$ cat src/rtl/lsd_sched_pkg.sv
// Shared types and helpers for the lsd_scheduler slice.
// Types are sized to the largest supported configuration; users slice them down.
package lsd_sched_pkg;

    localparam int unsigned DATA_W_MAX = 64;
    localparam int unsigned ID_W_MAX   = 8;
    localparam int unsigned LSC_W_MAX  = 8;

    typedef logic [ID_W_MAX-1:0]  id_t;
    typedef logic [LSC_W_MAX-1:0] lsc_t;

    typedef struct packed {
        logic [DATA_W_MAX-1:0] data;
        id_t                   id;
        logic                  valid;
    } stage_t;

    // One-hot position of the first differing bit below the MSB -> redundant sign count.
    // An all-zero vector means every bit equals the sign: count is w-1.
    function automatic lsc_t lsc_from_onehot(input logic [DATA_W_MAX-1:0] onehot,
                                             input int unsigned           w);
        lsc_t cnt;
        cnt = lsc_t'(w - 1);
        for (int unsigned i = 0; i < DATA_W_MAX; i++) begin
            if ((i + 1 < w) && onehot[i]) begin
                cnt = lsc_t'(w - 2 - i);
            end
        end
        return cnt;
    endfunction

endpackage

$ cat src/rtl/LeadSignDet.sv
// Leading-sign detector: one-hot marker of the highest bit below the MSB that differs from the MSB.
// speed selects a serial (0) or log-depth (1, 2) prefix-OR structure; the function is identical.
module LeadSignDet #(
    parameter int unsigned width = 16,
    parameter int unsigned speed = 0
) (
    input  logic [width-1:0] data_i,
    output logic [width-1:0] onehot_o
);

    logic [width-2:0] diff;
    logic [width-2:0] above;

    assign diff = data_i[width-2:0] ^ {(width-1){data_i[width-1]}};

    generate
        if (speed == 0) begin : g_serial
            always_comb begin
                above[width-2] = 1'b0;
                for (int unsigned i = width - 2; i > 0; i--) begin
                    above[i-1] = above[i] | diff[i];
                end
            end
        end else begin : g_parallel
            logic [width-2:0] incl;
            always_comb begin
                incl = diff;
                // Ascending i reads incl[i+d] before it is updated at this level.
                for (int unsigned d = 1; d < width - 1; d = d * 2) begin
                    for (int unsigned i = 0; i + d < width - 1; i++) begin
                        incl[i] = incl[i] | incl[i+d];
                    end
                end
                above = {1'b0, incl[width-2:1]};
            end
        end
    endgenerate

    assign onehot_o = {1'b0, diff & ~above};

endmodule

$ cat src/rtl/lsd_rr_arbiter.sv
// Round-robin arbiter: priority starts at rr_q and wraps; pointer moves past the winner on a grant.
module lsd_rr_arbiter #(
    parameter  int unsigned n_req = 4,
    localparam int unsigned IDW   = $clog2(n_req)
) (
    input  logic             clk_i,
    input  logic             rst_ni,
    input  logic [n_req-1:0] valid_i,
    input  logic             enable_i,
    output logic [n_req-1:0] grant_o,
    output logic [IDW-1:0]   grant_id_o
);

    logic [IDW-1:0] rr_q, rr_d;
    logic           found;
    int unsigned    cand;

    always_comb begin
        found      = 1'b0;
        grant_id_o = '0;
        cand       = 0;
        for (int unsigned i = 0; i < n_req; i++) begin
            cand = (i + 32'(rr_q)) % n_req;
            if (!found && valid_i[cand]) begin
                found      = 1'b1;
                grant_id_o = IDW'(cand);
            end
        end
        grant_o = '0;
        if (found && enable_i && rst_ni) begin
            grant_o[grant_id_o] = 1'b1;
        end
        rr_d = rr_q;
        if (|grant_o) begin
            rr_d = (grant_id_o == IDW'(n_req - 1)) ? '0 : grant_id_o + IDW'(1);
        end
    end

    always_ff @(posedge clk_i or negedge rst_ni) begin
        if (!rst_ni) begin
            rr_q <= '0;
        end else begin
            rr_q <= rr_d;
        end
    end

endmodule

$ cat src/rtl/lsd_scheduler.sv
// Shares one LSD datapath among n_req requesters: RR grant, capture stage, compute stage.
// Define LSD_SCHED_NORM_EN to build the normalising shifter; otherwise res_norm_o is 0.
module lsd_scheduler
    import lsd_sched_pkg::*;
#(
    parameter  int unsigned width = 16,
    parameter  int unsigned n_req = 4,
    parameter  int unsigned speed = 0,
    localparam int unsigned IDW   = $clog2(n_req),
    localparam int unsigned LSCW  = $clog2(width)
) (
    input  logic                   clk_i,
    input  logic                   rst_ni,
    input  logic [n_req-1:0]       req_valid_i,
    input  logic [n_req*width-1:0] req_data_i,
    output logic [n_req-1:0]       req_ready_o,
    output logic                   res_valid_o,
    input  logic                   res_ready_i,
    output logic [IDW-1:0]         res_id_o,
    output logic [LSCW-1:0]        res_lsc_o,
    output logic                   res_all_o,
    output logic [width-1:0]       res_norm_o
);

    stage_t            s0_q, s0_d;
    logic              load1;
    logic              accept0;
    logic [n_req-1:0]  grant;
    logic [IDW-1:0]    grant_id;

    logic [width-1:0]  op;
    logic [width-1:0]  onehot;
    logic [LSCW-1:0]   lsc_d;
    logic              all_d;

    logic              v1_q;
    logic [IDW-1:0]    id1_q;
    logic [LSCW-1:0]   lsc1_q;
    logic              all1_q;

    // Stage 0 may refill in the same cycle it hands its operand to stage 1.
    assign load1   = !v1_q || res_ready_i;
    assign accept0 = !s0_q.valid || load1;

    lsd_rr_arbiter #(
        .n_req (n_req)
    ) u_arb (
        .clk_i      (clk_i),
        .rst_ni     (rst_ni),
        .valid_i    (req_valid_i),
        .enable_i   (accept0),
        .grant_o    (grant),
        .grant_id_o (grant_id)
    );

    assign req_ready_o = grant;

    always_comb begin
        s0_d = s0_q;
        if (accept0) begin
            s0_d.valid = |grant;
            s0_d.id    = id_t'(grant_id);
            s0_d.data  = DATA_W_MAX'(req_data_i[grant_id*width +: width]);
        end
    end

    always_ff @(posedge clk_i or negedge rst_ni) begin
        if (!rst_ni) begin
            s0_q <= '0;
        end else begin
            s0_q <= s0_d;
        end
    end

    assign op = s0_q.data[width-1:0];

    LeadSignDet #(
        .width (width),
        .speed (speed)
    ) u_lsd (
        .data_i   (op),
        .onehot_o (onehot)
    );

    assign lsc_d = LSCW'(lsc_from_onehot(DATA_W_MAX'(onehot), width));
    assign all_d = ~|onehot;

    always_ff @(posedge clk_i or negedge rst_ni) begin
        if (!rst_ni) begin
            v1_q   <= 1'b0;
            id1_q  <= '0;
            lsc1_q <= '0;
            all1_q <= 1'b0;
        end else if (load1) begin
            v1_q <= s0_q.valid;
            if (s0_q.valid) begin
                id1_q  <= s0_q.id[IDW-1:0];
                lsc1_q <= lsc_d;
                all1_q <= all_d;
            end
        end
    end

`ifdef LSD_SCHED_NORM_EN
    logic [width-1:0] norm_d, norm1_q;

    assign norm_d = op << lsc_d;

    always_ff @(posedge clk_i or negedge rst_ni) begin
        if (!rst_ni) begin
            norm1_q <= '0;
        end else if (load1 && s0_q.valid) begin
            norm1_q <= norm_d;
        end
    end

    assign res_norm_o = norm1_q;
`else
    assign res_norm_o = '0;
`endif

    assign res_valid_o = v1_q;
    assign res_id_o    = id1_q;
    assign res_lsc_o   = lsc1_q;
    assign res_all_o   = all1_q;

endmodule

$ cat config.mk
export PLATFORM = ihp-sg13g2
export DESIGN_NAME = lsd_scheduler
export DESIGN_NICKNAME = d
export VERILOG_FILES = /design/src/rtl/lsd_sched_pkg.sv /design/src/rtl/LeadSignDet.sv /design/src/rtl/lsd_rr_arbiter.sv /design/src/rtl/lsd_scheduler.sv
export SDC_FILE = /design/constraint.sdc
export NUM_CORES = 1
export LEC_CHECK = 0
export BUFFER_PORTS_ARGS = -buffer_cell sg13g2_buf_2
export CELL_PAD_IN_SITES_DETAIL_PLACEMENT = 0
export CELL_PAD_IN_SITES_GLOBAL_PLACEMENT = 1
export CORE_MARGIN = 35
export CORE_UTILIZATION = 30
export DETAILED_ROUTE_END_ITERATION = 8
export PLACE_DENSITY = 0.77
export SLEW_MARGIN = 20
export SYNTH_ARGS = -nofsm -noshare
export SYNTH_HDL_FRONTEND = slang
export SYNTH_SLANG_ARGS = --single-unit
$ cat constraint.sdc
create_clock -name clk_i -period 2 [get_ports clk_i]
set_input_delay 0.2 -clock clk_i [delete_from_list [all_inputs] [get_ports clk_i]]
set_output_delay 0.2 -clock clk_i [all_outputs]
set_load 0.1 [all_outputs]
==> results.yml, run 1 <==
run_status:
  status: "finished clean"
min_path:
  hold_path_class: "in -> async"
logic_synthesis:
  yosysUniqueCellTypes: 32
  synth-compound-area-share: 0.194
  synth_area_mm2: 0.00372
  main_combinational_cell_family_by_area_after_synthesis: "simple AND/OR/NAND/NOR gates"
  yosys_warnings: 1
  synth.ff_latch_count: 29
  synth_xor_xnor_area_share: 0.0117
  yosys.area.top_type: "sg13g2_dfrbpq_1"
  mean_instance_size_in_the_synthesized_netlist_um2: 14.5
  post_synth_mux_area_share: 0.0342
  synthesis.instances: 256
  yosys.area_share.simple: 0.279
  synth_sequential_area_ratio: 0.382
  synth.area.top_cells: "sg13g2_dfrbpq_1 (38%), sg13g2_a221oi_1 (7.8%), sg13g2_nand2b_1 (5.6%)"
  post-synth-top-area-fraction: 0.382
final_layout:
  ff_latch_area_mm2: 0.00142
  final_layout_size_suffix_gt1_frac: 0.262
  p_r_area_growth_vs_syn_pct: 22.8
  antennaDiodeCount: 0
  area_occupied_by_multi_input_gates_mm2: 0.00193
  fillers: 794
  finalNetCount: 429
power:
  cellPowerDensity_mw_per_mm2: 574
  switching_share: 0.371
  cell_internal_pwr_uw: 1650
  power.total_uw: 2620
  power_switching_uw: 972
  vdd_ir_drop_max_uv: 5300
  p_seq_frac: 0.480
  leakage_uw: 0.462
  clk_network_pwr_share: 0.119
  comb_power_share: 0.401
grt:
  antenna_found_initial: 0
  vias_in_the_first_global_route: 2179
  maximum_number_of_pins_on_one_net_before_global_route_repair: 9
  grt.total_usage: 0.0418
  overflow: 0
  first_pass_grt_wire_length_um: 15200
routing:
  top_signal_layer_used: "Metal4"
  ant_nets: 0
  vias_per_cell: 5.53
  postRouteWirelength_um: 10500
  metal4_length_um: 113
  detailroute.wirelength.metal3_um: 5510
  firstDrtPassIters: 4
  routed_wire_length_per_instance_um: 29.2
  wl_metal2_um: 4860
  drcViolationCount: 0
  total_number_of_vias: 1984
  drt_first_iter_violations: 113
setup_path:
  startpoint_type_of_the_worst_setup_path: "register"
  worst-path-max-fanout: 8
  criticalPathCategory: "reg -> out"
  cp_data_arrival_time_ps: 1420
  crit_path_end_kind: "primary output"
  cp_data_required_time_ps: 1800
  number_of_cells_on_the_worst_reg_to_reg_path: 8
job:
  drv_cap: 0
clocking:
  htree_levels: 3
  ctsLongestPathBuffers: 2
  clk_pin_slew_ps: 40
  cts-resized-gates: 0
  numCtsBuffers: 9
  postCtsHoldBufs: 0
  clk_latency_ps: 220
  clock-root-buffer: "sg13g2_buf_4"
  clock_sinks: 29
  cts_tree: "done"
  cts_setup_buffers: 0
timing:
  worst_margin_pin_slew_ps: 313
  fin_worst_skew_ps: 6.87
  timing.final.max_slew_violations: 0
  whs_ps: 196
  pins_over_their_fanout_limit: 0
  hold_violations: 0
  grt_setup_unrepaired: "no"
  timing.final.crit_share: 0.812
  timing.final.setup_violations: 0
  final.setup.tns_ps: 0
  fmax_achieved_mhz: 616
  max_slew_margin: 0.875
  period_minus_ws_final_ps: 1620
floorplan:
  core_ar_mm2: 0.0117
  die_area_mm2: 0.0329
  n_tap_cell: 0
  std_cell_rows: 28
  ioPinCount: 99
  floorplan.die.width_um: 181
  start_util: 0.317
  floorplan.die.height_um: 181
placed_design:
  io_buffers: 82
  place_congestion: 0.593
  post-dp-hpwl_um: 9020
==> sequential cells by signal (all words and copies together), names as in the netlist <==
name / cells
u_arb.rr_q: 2
op: 16
res_all_o: 1
s0_q: 3
res_lsc_o: 4
res_id_o: 2
res_valid_o: 1
==> power groups by stage <==
stage	registers, uW	logic [uW]	clock network, uW
2_1_floorplan	1380	750	0
3_3_place_gp	1260	1040	0
3_5_place_dp	1260	1050	0
4_1_cts	1260	1060	321
5_1_grt	1280	1160	342
6_report	1260	1050	312
==> final cells by class <==
class / instances / area share
clock inverter: 3 / 0.00358
multi-input combinational: 190 / 0.422
inverter: 4 / 0.00477
sequential: 29 / 0.311
timing repair buffer: 108 / 0.204
tie: 16 / 0.0254
clock buffer: 9 / 0.0286
==> logic make-up (layout without fill, tap and decap cells) <==
family	Yosys count	after routing
flops	29	29
mux	7	7
simple gates	114	114
xor+xnor	3	3
other cells	1	16
compound gates	66	66
buf+inv	36	124
==> synthesized netlist by cell type (all sizes together) <==
| master | count |
|---|---|
| buf | 32 |
| dfrbpq | 29 |
| nor2 | 24 |
| nand2b | 23 |
| nor2b | 21 |
| o21ai | 21 |
| a221oi | 20 |
| a21oi | 19 |
| nand2 | 13 |
| mux2 | 7 |
| nor3 | 6 |
| nand3 | 5 |
| nor4 | 5 |
| a22oi | 4 |
| and2 | 4 |
| inv | 4 |
| and4 | 3 |
| nand4 | 3 |
| or2 | 3 |
| a21o | 2 |
| or3 | 2 |
| xor2 | 2 |
| nand3b | 1 |
| or4 | 1 |
| tielo | 1 |
| xnor2 | 1 |
==> placed cells by master (no fill, tap or decap) <==
master and instances:
sg13g2_buf_2 82, sg13g2_dfrbpq_1 29, sg13g2_buf_1 26, sg13g2_nor2_1 23, sg13g2_nand2b_1 23, sg13g2_nor2b_1 21, sg13g2_o21ai_1 21, sg13g2_a221oi_1 20
sg13g2_a21oi_1 19, sg13g2_tielo 16, sg13g2_nand2_1 13, sg13g2_buf_4 9, sg13g2_inv_1 7, sg13g2_mux2_1 7, sg13g2_nor3_1 5, sg13g2_nand3_1 5
sg13g2_nor4_1 4, sg13g2_and2_1 4, sg13g2_a22oi_1 4, sg13g2_or2_1 3, sg13g2_and4_1 3, sg13g2_nand4_1 3, sg13g2_a21o_1 2, sg13g2_xor2_1 2
sg13g2_or3_1 2, sg13g2_nor2_2 1, sg13g2_nand3b_1 1, sg13g2_nor4_2 1, sg13g2_or4_1 1, sg13g2_nor3_2 1, sg13g2_xnor2_1 1
==> per-stage QoR <==
step / std cells / area [um2] / utilization / worst slack, ps
2_1_floorplan: 271 / 3830 / - / 79.1
3_3_place_gp: 347 / 4420 / 0.377 / 513
3_5_place_dp: 347 / 4420 / 0.377 / 448
4_1_cts: 359 / 4570 / 0.389 / 378
5_1_grt: 359 / 4570 / 0.389 / 257
6_report: 359 / 4570 / 0.389 / 376
==> worst max-delay path, stage by stage (launching register included) <==
cell and delay [ps]:
sg13g2_dfrbpq_1 230, sg13g2_mux2_1 180, sg13g2_a221oi_1 130, sg13g2_buf_1 170
sg13g2_buf_1 200, sg13g2_nor3_1 80, sg13g2_buf_2 210
==> metal layers <==
metal,vias up,track usage
Metal2,860,0.0893
Metal4,0,0
Metal3,14,0.0786
Metal5,-,0
Metal1,1110,-
==> path summary, 6_finish.rpt <==
kind                       slack, ps      startpoint             end
min                              200          rst_ni   u_arb.rr_q[1]
max reg2reg                      440   u_arb.rr_q[1]           op[6]
min in group clk_i               200  req_data_i[55]           op[7]
max in group asynchronous       1300          rst_ni           op[6]
min reg2reg                      290       res_all_o       res_all_o
max                              380   u_arb.rr_q[1]  req_ready_o[2]
Note: power is estimated with default switching activity, not from simulation.
==> run 2: changes to the inputs <==
Clock period 2 ns to 1.6 ns, I/O delays scaled along.
==> results.yml, run 2 (synthesis results as in run 1) <==
run_status:
  status: "finished clean"
final_layout:
  area_occupied_by_multi_input_gates_mm2: 0.00194
  p_r_area_growth_vs_syn_pct: 25.5
  most-common-layout-cells: "sg13g2_buf_2 (84), sg13g2_dfrbpq_1 (29), sg13g2_nor2_1 (23), sg13g2_nand2b_1 (23)"
  layout_commonest_cell: "sg13g2_buf_2"
  finalNetCount: 431
  largest_register_ffs: 16
  antennaDiodeCount: 0
  final_layout_size_suffix_gt1_frac: 0.283
  ff_latch_area_mm2: 0.00142
  fillers: 785
  post_layout_nonfiller_instances: 361
grt:
  maximum_number_of_pins_on_one_net_before_global_route_repair: 9
  grt.total_usage: 0.0428
  vias_in_the_first_global_route: 2201
  antenna_found_initial: 0
  overflow: 0
  first_pass_grt_wire_length_um: 15300
routing:
  vias_per_cell: 5.53
  ant_nets: 0
  drt_first_iter_violations: 88
  firstDrtPassIters: 4
  total_number_of_vias: 1996
  postRouteWirelength_um: 10500
  drcViolationCount: 0
  wl_metal2_um: 4790
  routed_wire_length_per_instance_um: 29.0
  metal4_length_um: 35
  detailroute.wirelength.metal3_um: 5640
floorplan:
  n_tap_cell: 0
  core_ar_mm2: 0.0117
  floorplan.die.width_um: 181
  ioPinCount: 99
  floorplan.die.height_um: 181
  std_cell_rows: 28
  die_area_mm2: 0.0329
  start_util: 0.317
clocking:
  cts_tree: "done"
  clk_latency_ps: 230
  clock_sinks: 29
  htree_levels: 3
  ctsLongestPathBuffers: 2
  numCtsBuffers: 9
  clock-root-buffer: "sg13g2_buf_4"
  clk_pin_slew_ps: 40
timing:
  timing.final.max_slew_violations: 0
  hold_violations: 0
  worst_margin_pin_slew_ps: 239
  timing.final.setup_violations: 0
  timing.final.crit_share: 0.920
  fmax_achieved_mhz: 679
  period_minus_ws_final_ps: 1470
  max_slew_margin: 0.905
  fin_worst_skew_ps: 7.88
  grt_setup_unrepaired: "no"
  pins_over_their_fanout_limit: 0
setup_path:
  cp_data_arrival_time_ps: 1310
  worstReg2RegEnd: "op[10]"
  crit_chain: "mux2_1, a221oi_1, buf_2, inv_1, nor3_1, buf_8"
  cp_data_required_time_ps: 1440
  worst-path-max-fanout: 6
  number_of_cells_on_the_worst_reg_to_reg_path: 8
  worstSetupPathDepth: 6
  crit_start: "u_arb.rr_q[1]"
  cp_slowest_stage_delay_ps: 220
  crit_path_end_kind: "primary output"
  cp.buffers_inverters: 3
  critical-path-top-delay-family: "buffers and inverters"
  reg2reg_setup_slack_ps: 210
  criticalPathCategory: "reg -> out"
  critical_path.endpoint: "req_ready_o[3]"
  startpoint_type_of_the_worst_setup_path: "register"
  crit-reg2reg-launch: "u_arb.rr_q[1]"
  cp_slowest_cell: "sg13g2_dfrbpq_1"
job:
  drv_cap: 0
power:
  power.total_uw: 3340
  cellPowerDensity_mw_per_mm2: 716
  vdd_ir_drop_max_uv: 15400
  leakage_uw: 0.460
placed_design:
  post-dp-hpwl_um: 9040
  place_congestion: 0.593
  io_buffers: 82
  post-place-cells: 348
min_path:
  hold_path_class: "in -> reg"
[run 2: per-layer routing]
layer	GRT usage	part of all wire	up-vias
Metal1	-	-	1112
Metal2	0.0910	0.46	870
Metal3	0.0807	0.54	14
Metal4	0	0.0033	0
Metal5	0	0	-
[run 2: stage by stage]
step / hold WS [ps] / util / instance area [um2] / TNS, ps / setup WS (ps)
2_1_floorplan: 257 / - / 3830 / -834 / -281
3_3_place_gp: 272 / 0.384 / 4510 / 0 / 278
3_5_place_dp: 276 / 0.384 / 4510 / 0 / 244
4_1_cts: 116 / 0.397 / 4660 / 0 / 14.3
5_1_grt: 129 / 0.397 / 4660 / 0 / 14.9
6_report: 126 / 0.397 / 4660 / 0 / 127
[run 2: worst min path at each step]
| stage | start | endpoint | slack [ps] | cells after the start |
|---|---|---|---|---|
| finish | rst_ni | s0_q[0] | 130 | 3 |
| floorplan | rst_ni | op[0] | 260 | 0 |
| global placement | res_all_o | res_all_o | 270 | 2 |
| global route | rst_ni | s0_q[0] | 130 | 3 |
| CTS | rst_ni | s0_q[0] | 120 | 3 |
| detailed placement | res_all_o | res_all_o | 280 | 2 |
[run 2: worst reg2reg max path: stages, from the launching register on]
cell and delay [ps]:
sg13g2_dfrbpq_1 220, sg13g2_mux2_1 180, sg13g2_a221oi_1 170, sg13g2_buf_1 120, sg13g2_buf_8 80, sg13g2_buf_4 100
sg13g2_buf_1 150, sg13g2_o21ai_1 90, sg13g2_a221oi_1 140
[run 2: layout make-up]
type                            count  share of cell area
Sequential cell                    29               0.305
Timing Repair Buffer              110               0.219
Multi-Input combinational cell    190               0.415
Clock buffer                        9              0.0280
Inverter                            4             0.00467
Clock inverter                      3             0.00350
Tie cell                           16              0.0249
[run 2: where the power goes]
part           internal, uW  total, uW  switching, uW
combinational           527       1370            843
sequential             1380       1580            203
clock                   211        388            177
total                  2110       3340           1220
[run 2: timing repair]
action,in CTS,in global routing
endpoints found under the hold margin,0,0
setup buffers,0,1
endpoints found under the setup margin,0,2
hold buffers,0,0
gates resized for setup,0,1
==> run 3: changes to the inputs <==
Settings changed: BUFFER_PORTS_ARGS -buffer_cell sg13g2_buf_2 to -buffer_cell sg13g2_buf_4.
==> results.yml, run 3 (synthesis results as in run 1) <==
power:
  clk_network_pwr_share: 0.114
  cell_internal_pwr_uw: 2150
  switching_share: 0.362
  p_seq_frac: 0.469
  cellPowerDensity_mw_per_mm2: 667
  power.total_uw: 3370
  vdd_ir_drop_max_uv: 19700
  comb_power_share: 0.417
  power_switching_uw: 1220
  leakage_uw: 0.448
timing:
  timing.final.max_slew_violations: 0
  hold_violations: 0
  pins_over_their_fanout_limit: 0
  layout_setup_ws_ps: 167
  grt_setup_unrepaired: "no"
  worst_margin_pin_slew_ps: 247
  max_slew_margin: 0.902
  fin_worst_skew_ps: 5.99
  fmax_achieved_mhz: 698
  timing.final.setup_violations: 0
  period_minus_ws_final_ps: 1430
  timing.final.crit_share: 0.896
routing:
  metal4_length_um: 132
  ant_nets: 0
  drt_first_iter_violations: 110
  vias_per_cell: 5.71
  wl_metal2_um: 4650
  drcViolationCount: 0
  postRouteWirelength_um: 10700
  total_number_of_vias: 2066
  routed_wire_length_per_instance_um: 29.6
  firstDrtPassIters: 4
  detailroute.wirelength.metal3_um: 5940
run_status:
  status: "finished clean"
setup_path:
  crit-reg2reg-launch: "u_arb.rr_q[1]"
  crit_chain: "mux2_1, a221oi_1, buf_1, inv_1, nor3_1, buf_4"
  cp_slowest_cell: "sg13g2_dfrbpq_1"
  crit_start: "u_arb.rr_q[1]"
  crit_path_end_kind: "primary output"
  startpoint_type_of_the_worst_setup_path: "register"
  critical-path-top-delay-family: "buffers and inverters"
  cp_data_required_time_ps: 1440
  cp_data_arrival_time_ps: 1270
  criticalPathCategory: "reg -> out"
  cp.buffers_inverters: 3
  cp_slowest_stage_delay_ps: 230
  worst-path-max-fanout: 5
floorplan:
  die_area_mm2: 0.0329
  core_ar_mm2: 0.0117
  floorplan.die.width_um: 181
  n_tap_cell: 0
  ioPinCount: 99
  std_cell_rows: 28
  floorplan.die.height_um: 181
  start_util: 0.317
placed_design:
  post-dp-hpwl_um: 9330
  place_congestion: 0.600
  detailedPlace.worstSlack_ps: 252
  io_buffers: 82
  dpl-instance-area_mm2: 0.00490
final_layout:
  p_r_area_growth_vs_syn_pct: 35.9
  largest_register_ffs: 16
  area_occupied_by_multi_input_gates_mm2: 0.00194
  design_area_final_mm2: 0.00505
  most-common-layout-cells: "sg13g2_buf_4 (92), sg13g2_dfrbpq_1 (29), sg13g2_buf_1 (26), sg13g2_nor2_1 (23), sg13g2_nand2b_1 (23)"
  final_layout_size_suffix_gt1_frac: 0.271
  fillers: 744
  finalNetCount: 432
  ff_latch_area_mm2: 0.00142
  antennaDiodeCount: 0
  layout_commonest_cell: "sg13g2_buf_4"
  fin_util: 0.431
clocking:
  clk_latency_ps: 220
  clock-root-buffer: "sg13g2_buf_4"
  ctsLongestPathBuffers: 2
  clk_pin_slew_ps: 40
  numCtsBuffers: 9
  cts_tree: "done"
  htree_levels: 3
  clock_sinks: 29
  postCtsHoldBufs: 0
grt:
  first_pass_grt_wire_length_um: 15400
  maximum_number_of_pins_on_one_net_before_global_route_repair: 9
  globalRoute.busiestLayer: "Metal2"
  grt.total_usage: 0.0431
  vias_in_the_first_global_route: 2280
  antenna_found_initial: 0
  gr-usage-metal4: 0
  use_metal3: 0.0856
  metal2_usage: 0.0865
  overflow: 0
min_path:
  hold_path_class: "in -> async"
job:
  drv_cap: 0
-- run 3: changes by cell type in the layout (fill, tap and decap cells not counted) --
cell | previous run | this run
sg13g2_buf_1 | 21 | 26
sg13g2_buf_8 | 4 | 0
sg13g2_buf_4 | 10 | 92
sg13g2_buf_2 | 84 | 2
-- run 3: final cells by class --
cell class	instances	share of cell area
timing repair buffer	111	0.279
multi-input combinational	190	0.383
clock inverter	3	0.00323
inverter	4	0.00431
clock buffer	9	0.0259
tie	16	0.0230
sequential	29	0.281
-- run 3: worst paths after layout --
kind | endpoint | slack (ps) | cells after the start
max | req_ready_o[3] | 170 | 6
min | s0_q[0] | 130 | 1
max reg2reg | op[7] | 230 | 7
min reg2reg | res_all_o | 280 | 2
max in group asynchronous | op[7] | 970 | 3
min in group clk_i | s0_q[0] | 140 | 3
-- run 3: what timing repair did --
item,CTS,global route
endpoints found under the hold margin,0,0
endpoints found under the setup margin,0,1
resized for setup,0,1
setup buffers,0,0
-- run 3: worst reg2reg max path: cells and delay by family, from the launching register on --
kind	cells	stage delay, ps
AO/OA/AOI/OAI	3	380
buffers and inverters	3	450
flip-flops	1	230
multiplexers	1	180
-- run 3: power by group through the flow --
| stage | Clock (uW) | Sequential [uW] | Combinational, uW |
|---|---|---|---|
| after floorplan | 0 | 1730 | 941 |
| after global placement | 0 | 1580 | 1390 |
| after detailed placement | 0 | 1590 | 1400 |
| after CTS | 397 | 1580 | 1410 |
| after global routing | 424 | 1610 | 1530 |
| final | 385 | 1580 | 1400 |
-- run 3: layer usage --
metal	vias up	part of all wire
Metal1	1116	-
Metal2	931	0.43
Metal3	19	0.55
Metal4	0	0.012
Metal5	-	0
-- run 3: through the flow --
| stage | std cells | hold WS, ps | setup TNS (ps) |
|---|---|---|---|
| 6_report | 362 | 127 | 0 |
| 5_1_grt | 362 | 103 | 0 |
| 4_1_cts | 362 | 119 | 0 |
| 3_5_place_dp | 350 | 279 | 0 |
| 3_3_place_gp | 350 | 275 | 0 |
| 2_1_floorplan | 271 | 257 | -834 |
